--- config.mk ---
export PLATFORM = ihp-sg13g2
export DESIGN_NAME = uart_cmd_ctrl
export DESIGN_NICKNAME = d
export VERILOG_FILES = /design/src/rtl/uart_cmd_ctrl.sv
export SDC_FILE = /design/constraint.sdc
export NUM_CORES = 1
export LEC_CHECK = 0
export CAP_MARGIN = 10
export CORE_ASPECT_RATIO = 1.1
export CORE_MARGIN = 20
export CORE_UTILIZATION = 55
export CTS_BUF_LIST = sg13g2_buf_4
export CTS_CLUSTER_DIAMETER = 80
export CTS_CLUSTER_SIZE = 7
export DETAILED_ROUTE_END_ITERATION = 8
export DONT_BUFFER_PORTS = 1
export GPL_ROUTABILITY_DRIVEN = 0
export GPL_TIMING_DRIVEN = 0
export HOLD_SLACK_MARGIN = 0.02
export PLACE_DENSITY_LB_ADDON = 0.1
export SETUP_SLACK_MARGIN = 0.15
export SLEW_MARGIN = 10
export SYNTH_ARGS = -nofsm -noshare
export SYNTH_HDL_FRONTEND = slang
export SYNTH_SLANG_ARGS = --single-unit
--- constraint.sdc ---
create_clock -name i_clk -period 1.5 [get_ports i_clk]
set_clock_uncertainty 0.05 [all_clocks]
set_input_delay 0.15 -clock i_clk [delete_from_list [all_inputs] [get_ports i_clk]]
set_output_delay 0.15 -clock i_clk [all_outputs]
set_load 0.01 [all_outputs]
--- src/rtl/uart_cmd_ctrl.sv ---
// UART command-frame controller: SYNC/CMD/ADDR/DATA[/CSUM] frames to single register
// accesses with a one-byte response. Define UART_CMD_CSUM_EN to add the XOR checksum byte.
module uart_cmd_ctrl #(
  parameter logic [7:0] SyncByte      = 8'hA5,
  parameter int         TimeoutCycles = 2000
) (
  input  logic       i_clk,
  input  logic       i_rst,
  input  logic       i_rx_valid,
  input  logic [7:0] i_rx_byte,
  output logic       o_tx_valid,
  output logic [7:0] o_tx_byte,
  input  logic       i_tx_ready,
  output logic       o_reg_wr,
  output logic       o_reg_rd,
  output logic [7:0] o_reg_addr,
  output logic [7:0] o_reg_wdata,
  input  logic [7:0] i_reg_rdata,
  input  logic       i_reg_ack,
  output logic       o_busy,
  output logic       o_err
);

  localparam int              CntW     = $clog2(TimeoutCycles + 1);
  localparam logic [CntW-1:0] CntMax   = CntW'(TimeoutCycles);
  localparam logic [7:0]      CmdWrite = 8'h01;
  localparam logic [7:0]      CmdRead  = 8'h02;
  localparam logic [7:0]      RespAck  = 8'h4B;
  localparam logic [7:0]      RespErr  = 8'h45;

  typedef enum logic [2:0] {
    S_IDLE,
    S_CMD,
    S_ADDR,
    S_DATA,
`ifdef UART_CMD_CSUM_EN
    S_CSUM,
`endif
    S_EXEC,
    S_WAIT_RD,
    S_RESP
  } state_e;

  state_e          state_q, state_d;
  logic [CntW-1:0] cnt_q, cnt_d;
  logic [7:0]      cmd_q, cmd_d;
  logic [7:0]      addr_q, addr_d;
  logic [7:0]      data_q, data_d;
  logic [7:0]      resp_q, resp_d;
  logic            in_frame;
  logic            frame_ok;
`ifdef UART_CMD_CSUM_EN
  logic [7:0]      csum_q, csum_d;
`endif

  always_ff @(posedge i_clk) begin
    if (i_rst) begin
      state_q <= S_IDLE;
      cnt_q   <= '0;
      cmd_q   <= '0;
      addr_q  <= '0;
      data_q  <= '0;
      resp_q  <= '0;
`ifdef UART_CMD_CSUM_EN
      csum_q  <= '0;
`endif
    end else begin
      state_q <= state_d;
      cnt_q   <= cnt_d;
      cmd_q   <= cmd_d;
      addr_q  <= addr_d;
      data_q  <= data_d;
      resp_q  <= resp_d;
`ifdef UART_CMD_CSUM_EN
      csum_q  <= csum_d;
`endif
    end
  end

  always_comb begin
    in_frame = (state_q == S_CMD) || (state_q == S_ADDR) || (state_q == S_DATA)
`ifdef UART_CMD_CSUM_EN
               || (state_q == S_CSUM)
`endif
               ;
`ifdef UART_CMD_CSUM_EN
    frame_ok = (csum_q == (cmd_q ^ addr_q ^ data_q));
`else
    frame_ok = 1'b1;
`endif
  end

  always_comb begin
    state_d  = state_q;
    cnt_d    = '0;
    cmd_d    = cmd_q;
    addr_d   = addr_q;
    data_d   = data_q;
    resp_d   = resp_q;
`ifdef UART_CMD_CSUM_EN
    csum_d   = csum_q;
`endif
    o_reg_wr = 1'b0;
    o_reg_rd = 1'b0;
    o_err    = 1'b0;

    case (state_q)
      S_IDLE: begin
        if (i_rx_valid && (i_rx_byte == SyncByte)) state_d = S_CMD;
      end
      S_CMD: begin
        if (i_rx_valid) begin
          cmd_d   = i_rx_byte;
          state_d = S_ADDR;
        end
      end
      S_ADDR: begin
        if (i_rx_valid) begin
          addr_d  = i_rx_byte;
          state_d = S_DATA;
        end
      end
      S_DATA: begin
        if (i_rx_valid) begin
          data_d  = i_rx_byte;
`ifdef UART_CMD_CSUM_EN
          state_d = S_CSUM;
`else
          state_d = S_EXEC;
`endif
        end
      end
`ifdef UART_CMD_CSUM_EN
      S_CSUM: begin
        if (i_rx_valid) begin
          csum_d  = i_rx_byte;
          state_d = S_EXEC;
        end
      end
`endif
      S_EXEC: begin
        if (frame_ok && (cmd_q == CmdWrite)) begin
          o_reg_wr = 1'b1;
          resp_d   = RespAck;
          state_d  = S_RESP;
        end else if (frame_ok && (cmd_q == CmdRead)) begin
          o_reg_rd = 1'b1;
          state_d  = S_WAIT_RD;
        end else begin
          o_err    = 1'b1;
          resp_d   = RespErr;
          state_d  = S_RESP;
        end
      end
      S_WAIT_RD: begin
        // A same-cycle ack beats the timeout.
        if (i_reg_ack) begin
          resp_d  = i_reg_rdata;
          state_d = S_RESP;
        end else if (cnt_q == CntMax) begin
          o_err   = 1'b1;
          resp_d  = RespErr;
          state_d = S_RESP;
        end else begin
          cnt_d   = cnt_q + CntW'(1);
        end
      end
      S_RESP: begin
        if (i_tx_ready) state_d = S_IDLE;
      end
      default: state_d = S_IDLE;
    endcase

    // Interbyte timeout: an accepted byte always changes state, so the count restarts.
    if (in_frame && !i_rx_valid) begin
      if (cnt_q == CntMax) state_d = S_IDLE;
      else                 cnt_d   = cnt_q + CntW'(1);
    end
  end

  assign o_tx_valid  = (state_q == S_RESP);
  assign o_tx_byte   = resp_q;
  assign o_reg_addr  = addr_q;
  assign o_reg_wdata = data_q;
  assign o_busy      = (state_q != S_IDLE);

endmodule

==> qor.csv, run 1 <==
metric,value,unit
first-pass GRT wire length,12400,um
worst slew pin tran,257,ps
clock transition at the registers of the reported paths,40,ps
combinational family with the most area after synthesis,simple AND/OR/NAND/NOR gates,
final hold viol count,0,
Max Cap Violations,0,
compound-cell area share of the yosys netlist,10.5,%
drt total wl,8110,um
Fmax,774,MHz
ant diodes,0,
max-fanout violation count,0,
Setup crit end kind,primary output,
multiplexer share of the synthesized area,2.12,%
HP Class,primary input to flip-flop,
synth cell count leaders,"dfrbpq_1, nand2_1, a21oi_1, nor2_1, o21ai_1",
share of cells above drive strength 1,10.3,%
cell taking the most area after synthesis,dfrbpq_1,
crit path max fanout,3,
FF-to-FF setup slack,220,ps
reg2reg end,o_tx_byte[1],
Hold Crit Start,i_reg_rdata[0],
die area,16400,um^2
outcome,"finished, final reports clean",
worst setup path class,flip-flop to primary output,
"count leader, synth",dfrbpq_1,
Post-Synthesis Cells,259,
CTS Buf Count,9,
vias in the first global route,1906,
Vias/cell,5.56,
area grow syn2layout,21.1,%
Die Wd,124,um
post-route minimum period,1290,ps
Synth top area share,52.7,%
antenna violations before repair,0,
DPL Wire Length,6000,um
worst-case clock buffer depth,2,
Max VDD drop,5600,uV
post-synthesis cell area,4270,um^2
Hold Crit Endpoint,o_tx_byte[0],
Netlist cell types,36,
Initial DRC Count,93,
row cnt,23,
Register-to-Register Path Depth,7,
Final nets,372,
GRT overflow,0,
post-route ant nets,0,
GRT Overall Usage,6.85,%
simple-gate share of the synthesized area,26.2,%
worst path arrival time,1090,ps
Filler cells,340,
drc violations,0,
CTS H-tree lvls,3,
slew margin rel.,89.8,%
post-synthesis sequential area ratio,52.7,%
vias after detailed routing,1952,
# setup viols final,0,
Vert. Die Dim,132,um
Clock Latency Late Sink,230,ps
Initial Util,58.8,%
worst hold margin,26.5,ps
Slew Limit Fails,0,
Final TNS setup,0,ps
hold path cells,2,
#FFs+latches synth,46,
wire per inst,23.1,um
IO Count,50,
Tcrit/Tclk final,86.2,%
RSZ-0062 raised after global routing,true,
CP Data Required Time,1300,ps
crit path launch type,flip-flop,
XOR/XNOR Fraction of Synth Area,3.40,%
drt first pass iters,4,
synth top area cells,"dfrbpq_1, nand2_1, a21oi_1",
port buffer count,0,
Clock Tree Root,buf_4,
worst r2r src,state_q[1],
P_leak,0.158,uW
predominant post-synthesis flop cell,dfrbpq_1,
pwr dens,426,nW/um^2
Well Taps,0,
largest net degree at the start of global routing,9,
syn avg cell area,16.5,um^2
CTS tree,built,
clock sink count,46,
core box area,7260,um^2
Yosys Warn Count,1,
-- how the worst max path moves through the flow --
stage                     startpoint            to  slack, ps  cells past startpoint
after global routing        cnt_q[7]         o_err        110                      5
after global placement      cnt_q[0]      cnt_q[9]        300                      5
final                       cnt_q[7]         o_err        210                      5
after detailed placement  state_q[1]  o_tx_byte[1]        170                      7
after CTS                   cnt_q[8]         o_err        160                      5
after floorplan           state_q[1]  o_tx_byte[1]        390                      6
-- through the flow --
step | util [%] | instances | total power, uW | cell area (um^2) | setup slack [ps]
after global placement | 63.3 | 304 | 1710 | 4600 | 304
final | 71.3 | 351 | 2200 | 5180 | 208
after CTS | 69.9 | 341 | 2210 | 5070 | 158
after detailed placement | 64.3 | 314 | 1710 | 4670 | 165
after floorplan | - | 304 | 1700 | 4600 | 389
after global routing | 71.3 | 351 | 2260 | 5180 | 109
-- logic make-up after synthesis --
logic type      Yosys count
simple gates            130
compound gates           48
mux                       5
buf+inv                  19
other cells               1
flops                    46
xor+xnor                 10
-- repair_timing --
| action | 4_1_cts | 5_1_grt |
|---|---|---|
| setup buffers | 3 | 9 |
| setup endpoints to repair | 5 | 40 |
| hold buffers | 13 | 1 |
| resized for setup | 7 | 6 |
| pin swaps | 2 | 8 |
| hold endpoints to repair | 26 | 1 |
-- state kept, by name (all words and copies together), names as in the netlist --
register,cells
o_reg_addr,8
o_tx_byte,8
state_q,3
o_reg_wdata,8
cnt_q,11
cmd_q,8
-- power by group --
part / total (uW) / internal (uW) / switching (uW)
sequential: 1650 / 1650 / 0.172
combinational: 63.1 / 26.7 / 36.3
clock: 487 / 224 / 263
total: 2200 / 1910 / 299
-- cells in the final DEF (no fill, tap or decap), types with 10 or more instances in the layout --
cell            n
dlygate4sd3_1  14
buf_4          10
nor2_1         29
dfrbpq_1       42
tiehi          46
nand2_1        45
buf_1          24
a21oi_1        30
o21ai_1        14
nor2b_1        12
-- worst max-delay path, cell delays in order (launching register included) --
cell	delay [ps]
dfrbpq_2	200
and4_1	180
and3_1	140
and2_2	120
nand3b_1	100
a21oi_2	120
-- area by class of cell --
type | instances | area (um^2) | area share, %
timing repair buffer | 36 | 396 | 7.64
clock buffer | 9 | 131 | 2.52
tie | 46 | 334 | 6.45
clock inverter | 2 | 10.9 | 0.210
inverter | 7 | 38.1 | 0.736
sequential | 46 | 2260 | 43.7
buffer | 12 | 169 | 3.26
multi-input combinational | 193 | 1840 | 35.5
-- metal layers --
layer | GRT usage [%] | part of all wire (%) | routed length (um) | vias up
Metal5 | 0 | 0 | 0 | -
Metal4 | 0 | 3.4 | 275 | 0
Metal3 | 10.3 | 42 | 3400 | 44
Metal2 | 18.1 | 55 | 4440 | 878
Metal1 | - | - | - | 1030
Power figures use the tool's default switching activity.
==> inputs of run 2 (changes only) <==
--- a/config.mk
+++ b/config.mk
@@ -5,10 +5,11 @@
 export SDC_FILE = /design/constraint.sdc
 export NUM_CORES = 1
 export LEC_CHECK = 0
-export CAP_MARGIN = 10
+export CELL_PAD_IN_SITES_DETAIL_PLACEMENT = 1
+export CELL_PAD_IN_SITES_GLOBAL_PLACEMENT = 1
 export CORE_ASPECT_RATIO = 1.1
 export CORE_MARGIN = 20
-export CORE_UTILIZATION = 55
+export CORE_UTILIZATION = 50
 export CTS_BUF_LIST = sg13g2_buf_4
 export CTS_CLUSTER_DIAMETER = 80
 export CTS_CLUSTER_SIZE = 7
==> run 2 against run 1 <==
Against the previous run:
- clock power is 3% higher
- design area rose by 2.2%
- sequential share of layout area is 0.89 points lower
- sequential cell count unchanged
- die area grew 6.8%
- final cell count is 3.1% higher
- worst hold slack gained 23 ps
- critical path type is now flip-flop to flip-flop
==> qor.csv, run 2 (synthesis gave the netlist of run 1 again) <==
metric,value,unit
drt first pass iters,4,
Vias/cell,5.59,
CTS H-tree lvls,3,
Setup crit end kind,flip-flop,
RSZ-0062 raised after global routing,false,
Final TNS setup,0,ps
worst r2r src,state_q[0],
Final nets,383,
worst slew pin tran,343,ps
Largest Register,cnt_q,
area grow syn2layout,23.9,%
HP Class,primary input to flip-flop,
Max Cap Violations,0,
post-route ant nets,0,
DPL Wire Length,6550,um
Max VDD drop,7870,uV
row cnt,24,
Well Taps,0,
antenna violations before repair,0,
port buffer count,0,
P_leak,0.151,uW
reg2reg end,o_tx_byte[1],
max reg flops,11,
worst setup path class,flip-flop to flip-flop,
CP Launch Point,state_q[0],
crit path max fanout,8,
Tcrit/Tclk final,85.7,%
outcome,"finished, final reports clean",
max-fanout violation count,0,
wire per inst,26.1,um
Initial DRC Count,107,
die area,17500,um^2
CTS tree,built,
vias in the first global route,2041,
# setup viols final,0,
worst-case clock buffer depth,2,
first-pass GRT wire length,14000,um
clock transition at the registers of the reported paths,50,ps
crit path launch type,flip-flop,
"commonest non-fill, non-tap cell in the layout",tiehi,
hold path cells,2,
Power Total,2220,uW
Hold Crit Start,i_rst,
Register-to-Register Path Depth,8,
largest net degree at the start of global routing,9,
Slew Limit Fails,0,
IO Count,50,
GRT Overall Usage,7.29,%
worst hold margin,49.2,ps
post-route minimum period,1290,ps
clock sink count,46,
GRT overflow,0,
final hold viol count,0,
pwr dens,419,nW/um^2
Clock Latency Late Sink,240,ps
worst path arrival time,1360,ps
slew margin rel.,86.3,%
Hold Crit Endpoint,o_reg_wdata[7],
drc violations,0,
"commonest non-fill, non-tap cells in the layout","tiehi, nand2_1, dfrbpq_1",
drt total wl,9440,um
FF-to-FF setup slack,210,ps
CP Data Required Time,1580,ps
Filler cells,534,
core box area,7970,um^2
Vert. Die Dim,137,um
Fmax,777,MHz
ant diodes,0,
share of cells above drive strength 1,11.9,%
Initial Util,53.6,%
vias after detailed routing,2025,
CTS Buf Count,9,
Clock Tree Root,buf_4,
Die Wd,128,um
[run 2: how the worst max path moves through the flow]
stage / to
2_1_floorplan: o_tx_byte[1]
3_3_place_gp: cnt_q[9]
3_5_place_dp: o_reg_wdata[6]
4_1_cts: o_tx_byte[3]
5_1_grt: o_err
6_report: o_tx_byte[1]
[run 2: area by class of cell]
type,instances,area [um^2],area share (%)
clock inverter,2,10.9,0.206
sequential,46,2260,42.8
clock buffer,9,131,2.47
multi-input combinational,193,1840,34.8
timing repair buffer,47,503,9.50
tie,46,334,6.31
inverter,7,38.1,0.720
buffer,12,171,3.22
[run 2: timing repair]
item                                    in CTS  in global routing
endpoints found under the setup margin      20                 37
resized for setup                            9                 13
setup buffers                                7                 16
endpoints found under the hold margin       29                  0
pin swaps                                    6                  7
hold buffers                                14                  0
[run 2: routing by layer]
metal	track usage, %	vias up	wire (um)
Metal1	-	1059	-
Metal2	20.2	931	5500
Metal3	9.81	35	3600
Metal4	0.180	0	342
Metal5	0	-	0
[run 2: critical path: stages (launching register included)]
cell,delay [ps]
dfrbpq_1,200
buf_8,80
buf_2,110
nand3b_1,130
buf_1,110
or2_1,110
a21oi_2,90
or2_2,140
mux2_1,160
[run 2: power breakdown]
part / internal [uW] / switching (uW)
clock network: 225 / 276
registers: 1650 / 0.178
logic: 26.8 / 39.1
total: 1910 / 315
[run 2: per-stage QoR]
stage | setup slack, ps | instance area [um^2] | utilization (%) | instances
after floorplan | 389 | 4600 | - | 304
after global placement | 305 | 4600 | 57.7 | 304
after detailed placement | 144 | 4670 | 58.6 | 314
after CTS | 161 | 5130 | 64.4 | 346
after global routing | 122 | 5290 | 66.4 | 362
final | 214 | 5290 | 66.4 | 362
==> inputs of run 3 (changes only) <==
--- a/config.mk
+++ b/config.mk
@@ -5,11 +5,12 @@
 export SDC_FILE = /design/constraint.sdc
 export NUM_CORES = 1
 export LEC_CHECK = 0
+export ABC_AREA = 1
 export CELL_PAD_IN_SITES_DETAIL_PLACEMENT = 1
 export CELL_PAD_IN_SITES_GLOBAL_PLACEMENT = 1
 export CORE_ASPECT_RATIO = 1.1
 export CORE_MARGIN = 20
-export CORE_UTILIZATION = 50
+export CORE_UTILIZATION = 49
 export CTS_BUF_LIST = sg13g2_buf_4
 export CTS_CLUSTER_DIAMETER = 80
 export CTS_CLUSTER_SIZE = 7
==> run 3 against run 2 <==
Against the previous run:
- non-clock buffer count shrank 18
- worst setup slack improved by 25 ps
- final cell count decreased by 2.2%
- synthesized cell count increased by 2.3%
- area after synthesis shrank 4.6%
- via count shrank 1.9%
- sequential power is essentially flat
- sequential share of layout area is 2.9 points higher
- critical endpoint is now o_tx_byte[3]
- clock-buffer cell count stayed put
==> qor.csv, run 3 <==
metric,value,unit
Final nets,375,
final hold viol count,0,
drt first pass iters,4,
Largest Register,cnt_q,
Initial Util,52.0,%
post-route ant nets,0,
row cnt,24,
ant diodes,0,
HP Class,primary input to flip-flop,
Die Wd,127,um
Tcrit/Tclk final,84.1,%
CTS tree,built,
worst slew pin tran,345,ps
Yosys Warn Count,1,
CP Data Required Time,1560,ps
share of cells above drive strength 1,12.1,%
cell taking the most area after synthesis,dfrbpq_1,
clock transition at the registers of the reported paths,50,ps
outcome,"finished, final reports clean",
Max Cap Violations,0,
Vias/cell,5.61,
worst setup path class,flip-flop to flip-flop,
post-synthesis cell area,4080,um^2
max-fanout violation count,0,
predominant post-synthesis flop cell,dfrbpq_1,
core box area,7840,um^2
synth cell count leaders,"dfrbpq_1, inv_1, a21oi_1, o21ai_1, nand2_1",
DR WL Metal4,178,um
Final TNS setup,0,ps
CTS H-tree lvls,3,
Clock Latency Late Sink,220,ps
antenna violations before repair,0,
vias in the first global route,1993,
drc violations,0,
Netlist cell types,23,
max reg flops,11,
largest net degree at the start of global routing,9,
Well Taps,0,
DPL Wire Length,6540,um
drt total wl,8920,um
port buffer count,0,
highest metal used,Metal4,
pwr dens,447,nW/um^2
Max VDD drop,3060,uV
P_leak,0.163,uW
syn avg cell area,15.4,um^2
post-synthesis sequential area ratio,55.3,%
IO Count,50,
first-pass GRT wire length,13100,um
Clock Tree Root,buf_4,
Fmax,793,MHz
slew margin rel.,86.2,%
Placed Cells,317,
# setup viols final,0,
Vert. Die Dim,136,um
vias after detailed routing,1987,
post-route minimum period,1260,ps
crit path launch type,flip-flop,
Post-Layout Cell Count,354,
CTS Buf Count,9,
DRT Metal2 WL,5260,um
Slew Limit Fails,0,
"count leader, synth",dfrbpq_1,
worst path arrival time,1330,ps
GRT overflow,0,
Synth top area share,55.3,%
#FFs+latches synth,46,
RSZ-0062 raised after global routing,false,
"commonest non-fill, non-tap cells in the layout","tiehi, dfrbpq_1, inv_1",
worst-case clock buffer depth,2,
clock sink count,46,
WL Metal3,3480,um
wire per inst,25.2,um
GRT Overall Usage,7.02,%
Setup crit end kind,flip-flop,
"commonest non-fill, non-tap cell in the layout",tiehi,
Post-Synthesis Cells,265,
crit path max fanout,8,
Initial DRC Count,85,
area grow syn2layout,21.4,%
die area,17200,um^2
synth top area cells,"dfrbpq_1, a21oi_1, o21ai_1",
==> run 3: routing by layer <==
layer	vias up	GRT usage (%)
Metal1	1023	-
Metal2	935	19.8
Metal3	29	9.68
Metal4	0	0
Metal5	-	0
==> run 3: worst max-delay path, stage by stage (launching register included) <==
cell      delay, ps
dfrbpq_2        230
nor2_2          100
nand2_2          80
nor3_2          200
inv_1            70
nand3_1          50
buf_4            90
buf_4           110
nand2b_1         70
nand2_1          50
nor2_1           40
==> run 3: repair_timing <==
item	in CTS	in global routing
endpoints found under the setup margin	12	35
setup buffers	0	12
hold endpoints to repair	21	2
hold buffers	12	2
gates cloned	0	0
pin swaps	2	4
resized for setup	3	9
==> run 3: final timing paths <==
path	startpoint	endpoint	slack, ps	cells after the start
max reg2reg	state_q[0]	o_tx_byte[3]	240	10
min reg2reg	cnt_q[0]	cnt_q[0]	220	1
max	state_q[0]	o_tx_byte[3]	240	10
min	i_rx_byte[4]	o_reg_addr[4]	40	2
==> run 3: area by class of cell <==
class | instances | area (um^2)
clock inverters | 2 | 10.9
inverters | 41 | 236
multi-input cells | 169 | 1530
flip-flops and latches | 46 | 2260
tie cells | 46 | 334
repair buffers | 33 | 385
plain buffers | 8 | 68.9
clock buffers | 9 | 131
fillers | 540 | 2890
==> run 3: logic make-up after synthesis <==
| kind of cell | count (synthesis) | share of synthesized area [%] |
|---|---|---|
| other | 1 | 0.178 |
| flip-flops | 46 | 55.3 |
| AO/OA/AOI/OAI | 66 | 14.8 |
| AND/OR/NAND/NOR | 103 | 22.4 |
| buffers and inverters | 49 | 7.39 |
==> run 3: stage by stage <==
step	total power (uW)	setup slack, ps	instance area [um^2]	utilization [%]	hold slack, ps
detailed placement	1720	81.3	4450	56.8	156
global route	2280	157	4950	63.1	27.9
global placement	1710	191	4400	56.2	155
floorplan	1710	413	4400	-	153
finish	2210	238	4950	63.1	37.1
CTS	2220	139	4800	61.2	22.2
==> run 3: report_power, final <==
group	switching (uW)	internal (uW)	total, uW
registers	0.305	1650	1650
clock network	265	225	490
logic	40.2	28.2	68.4
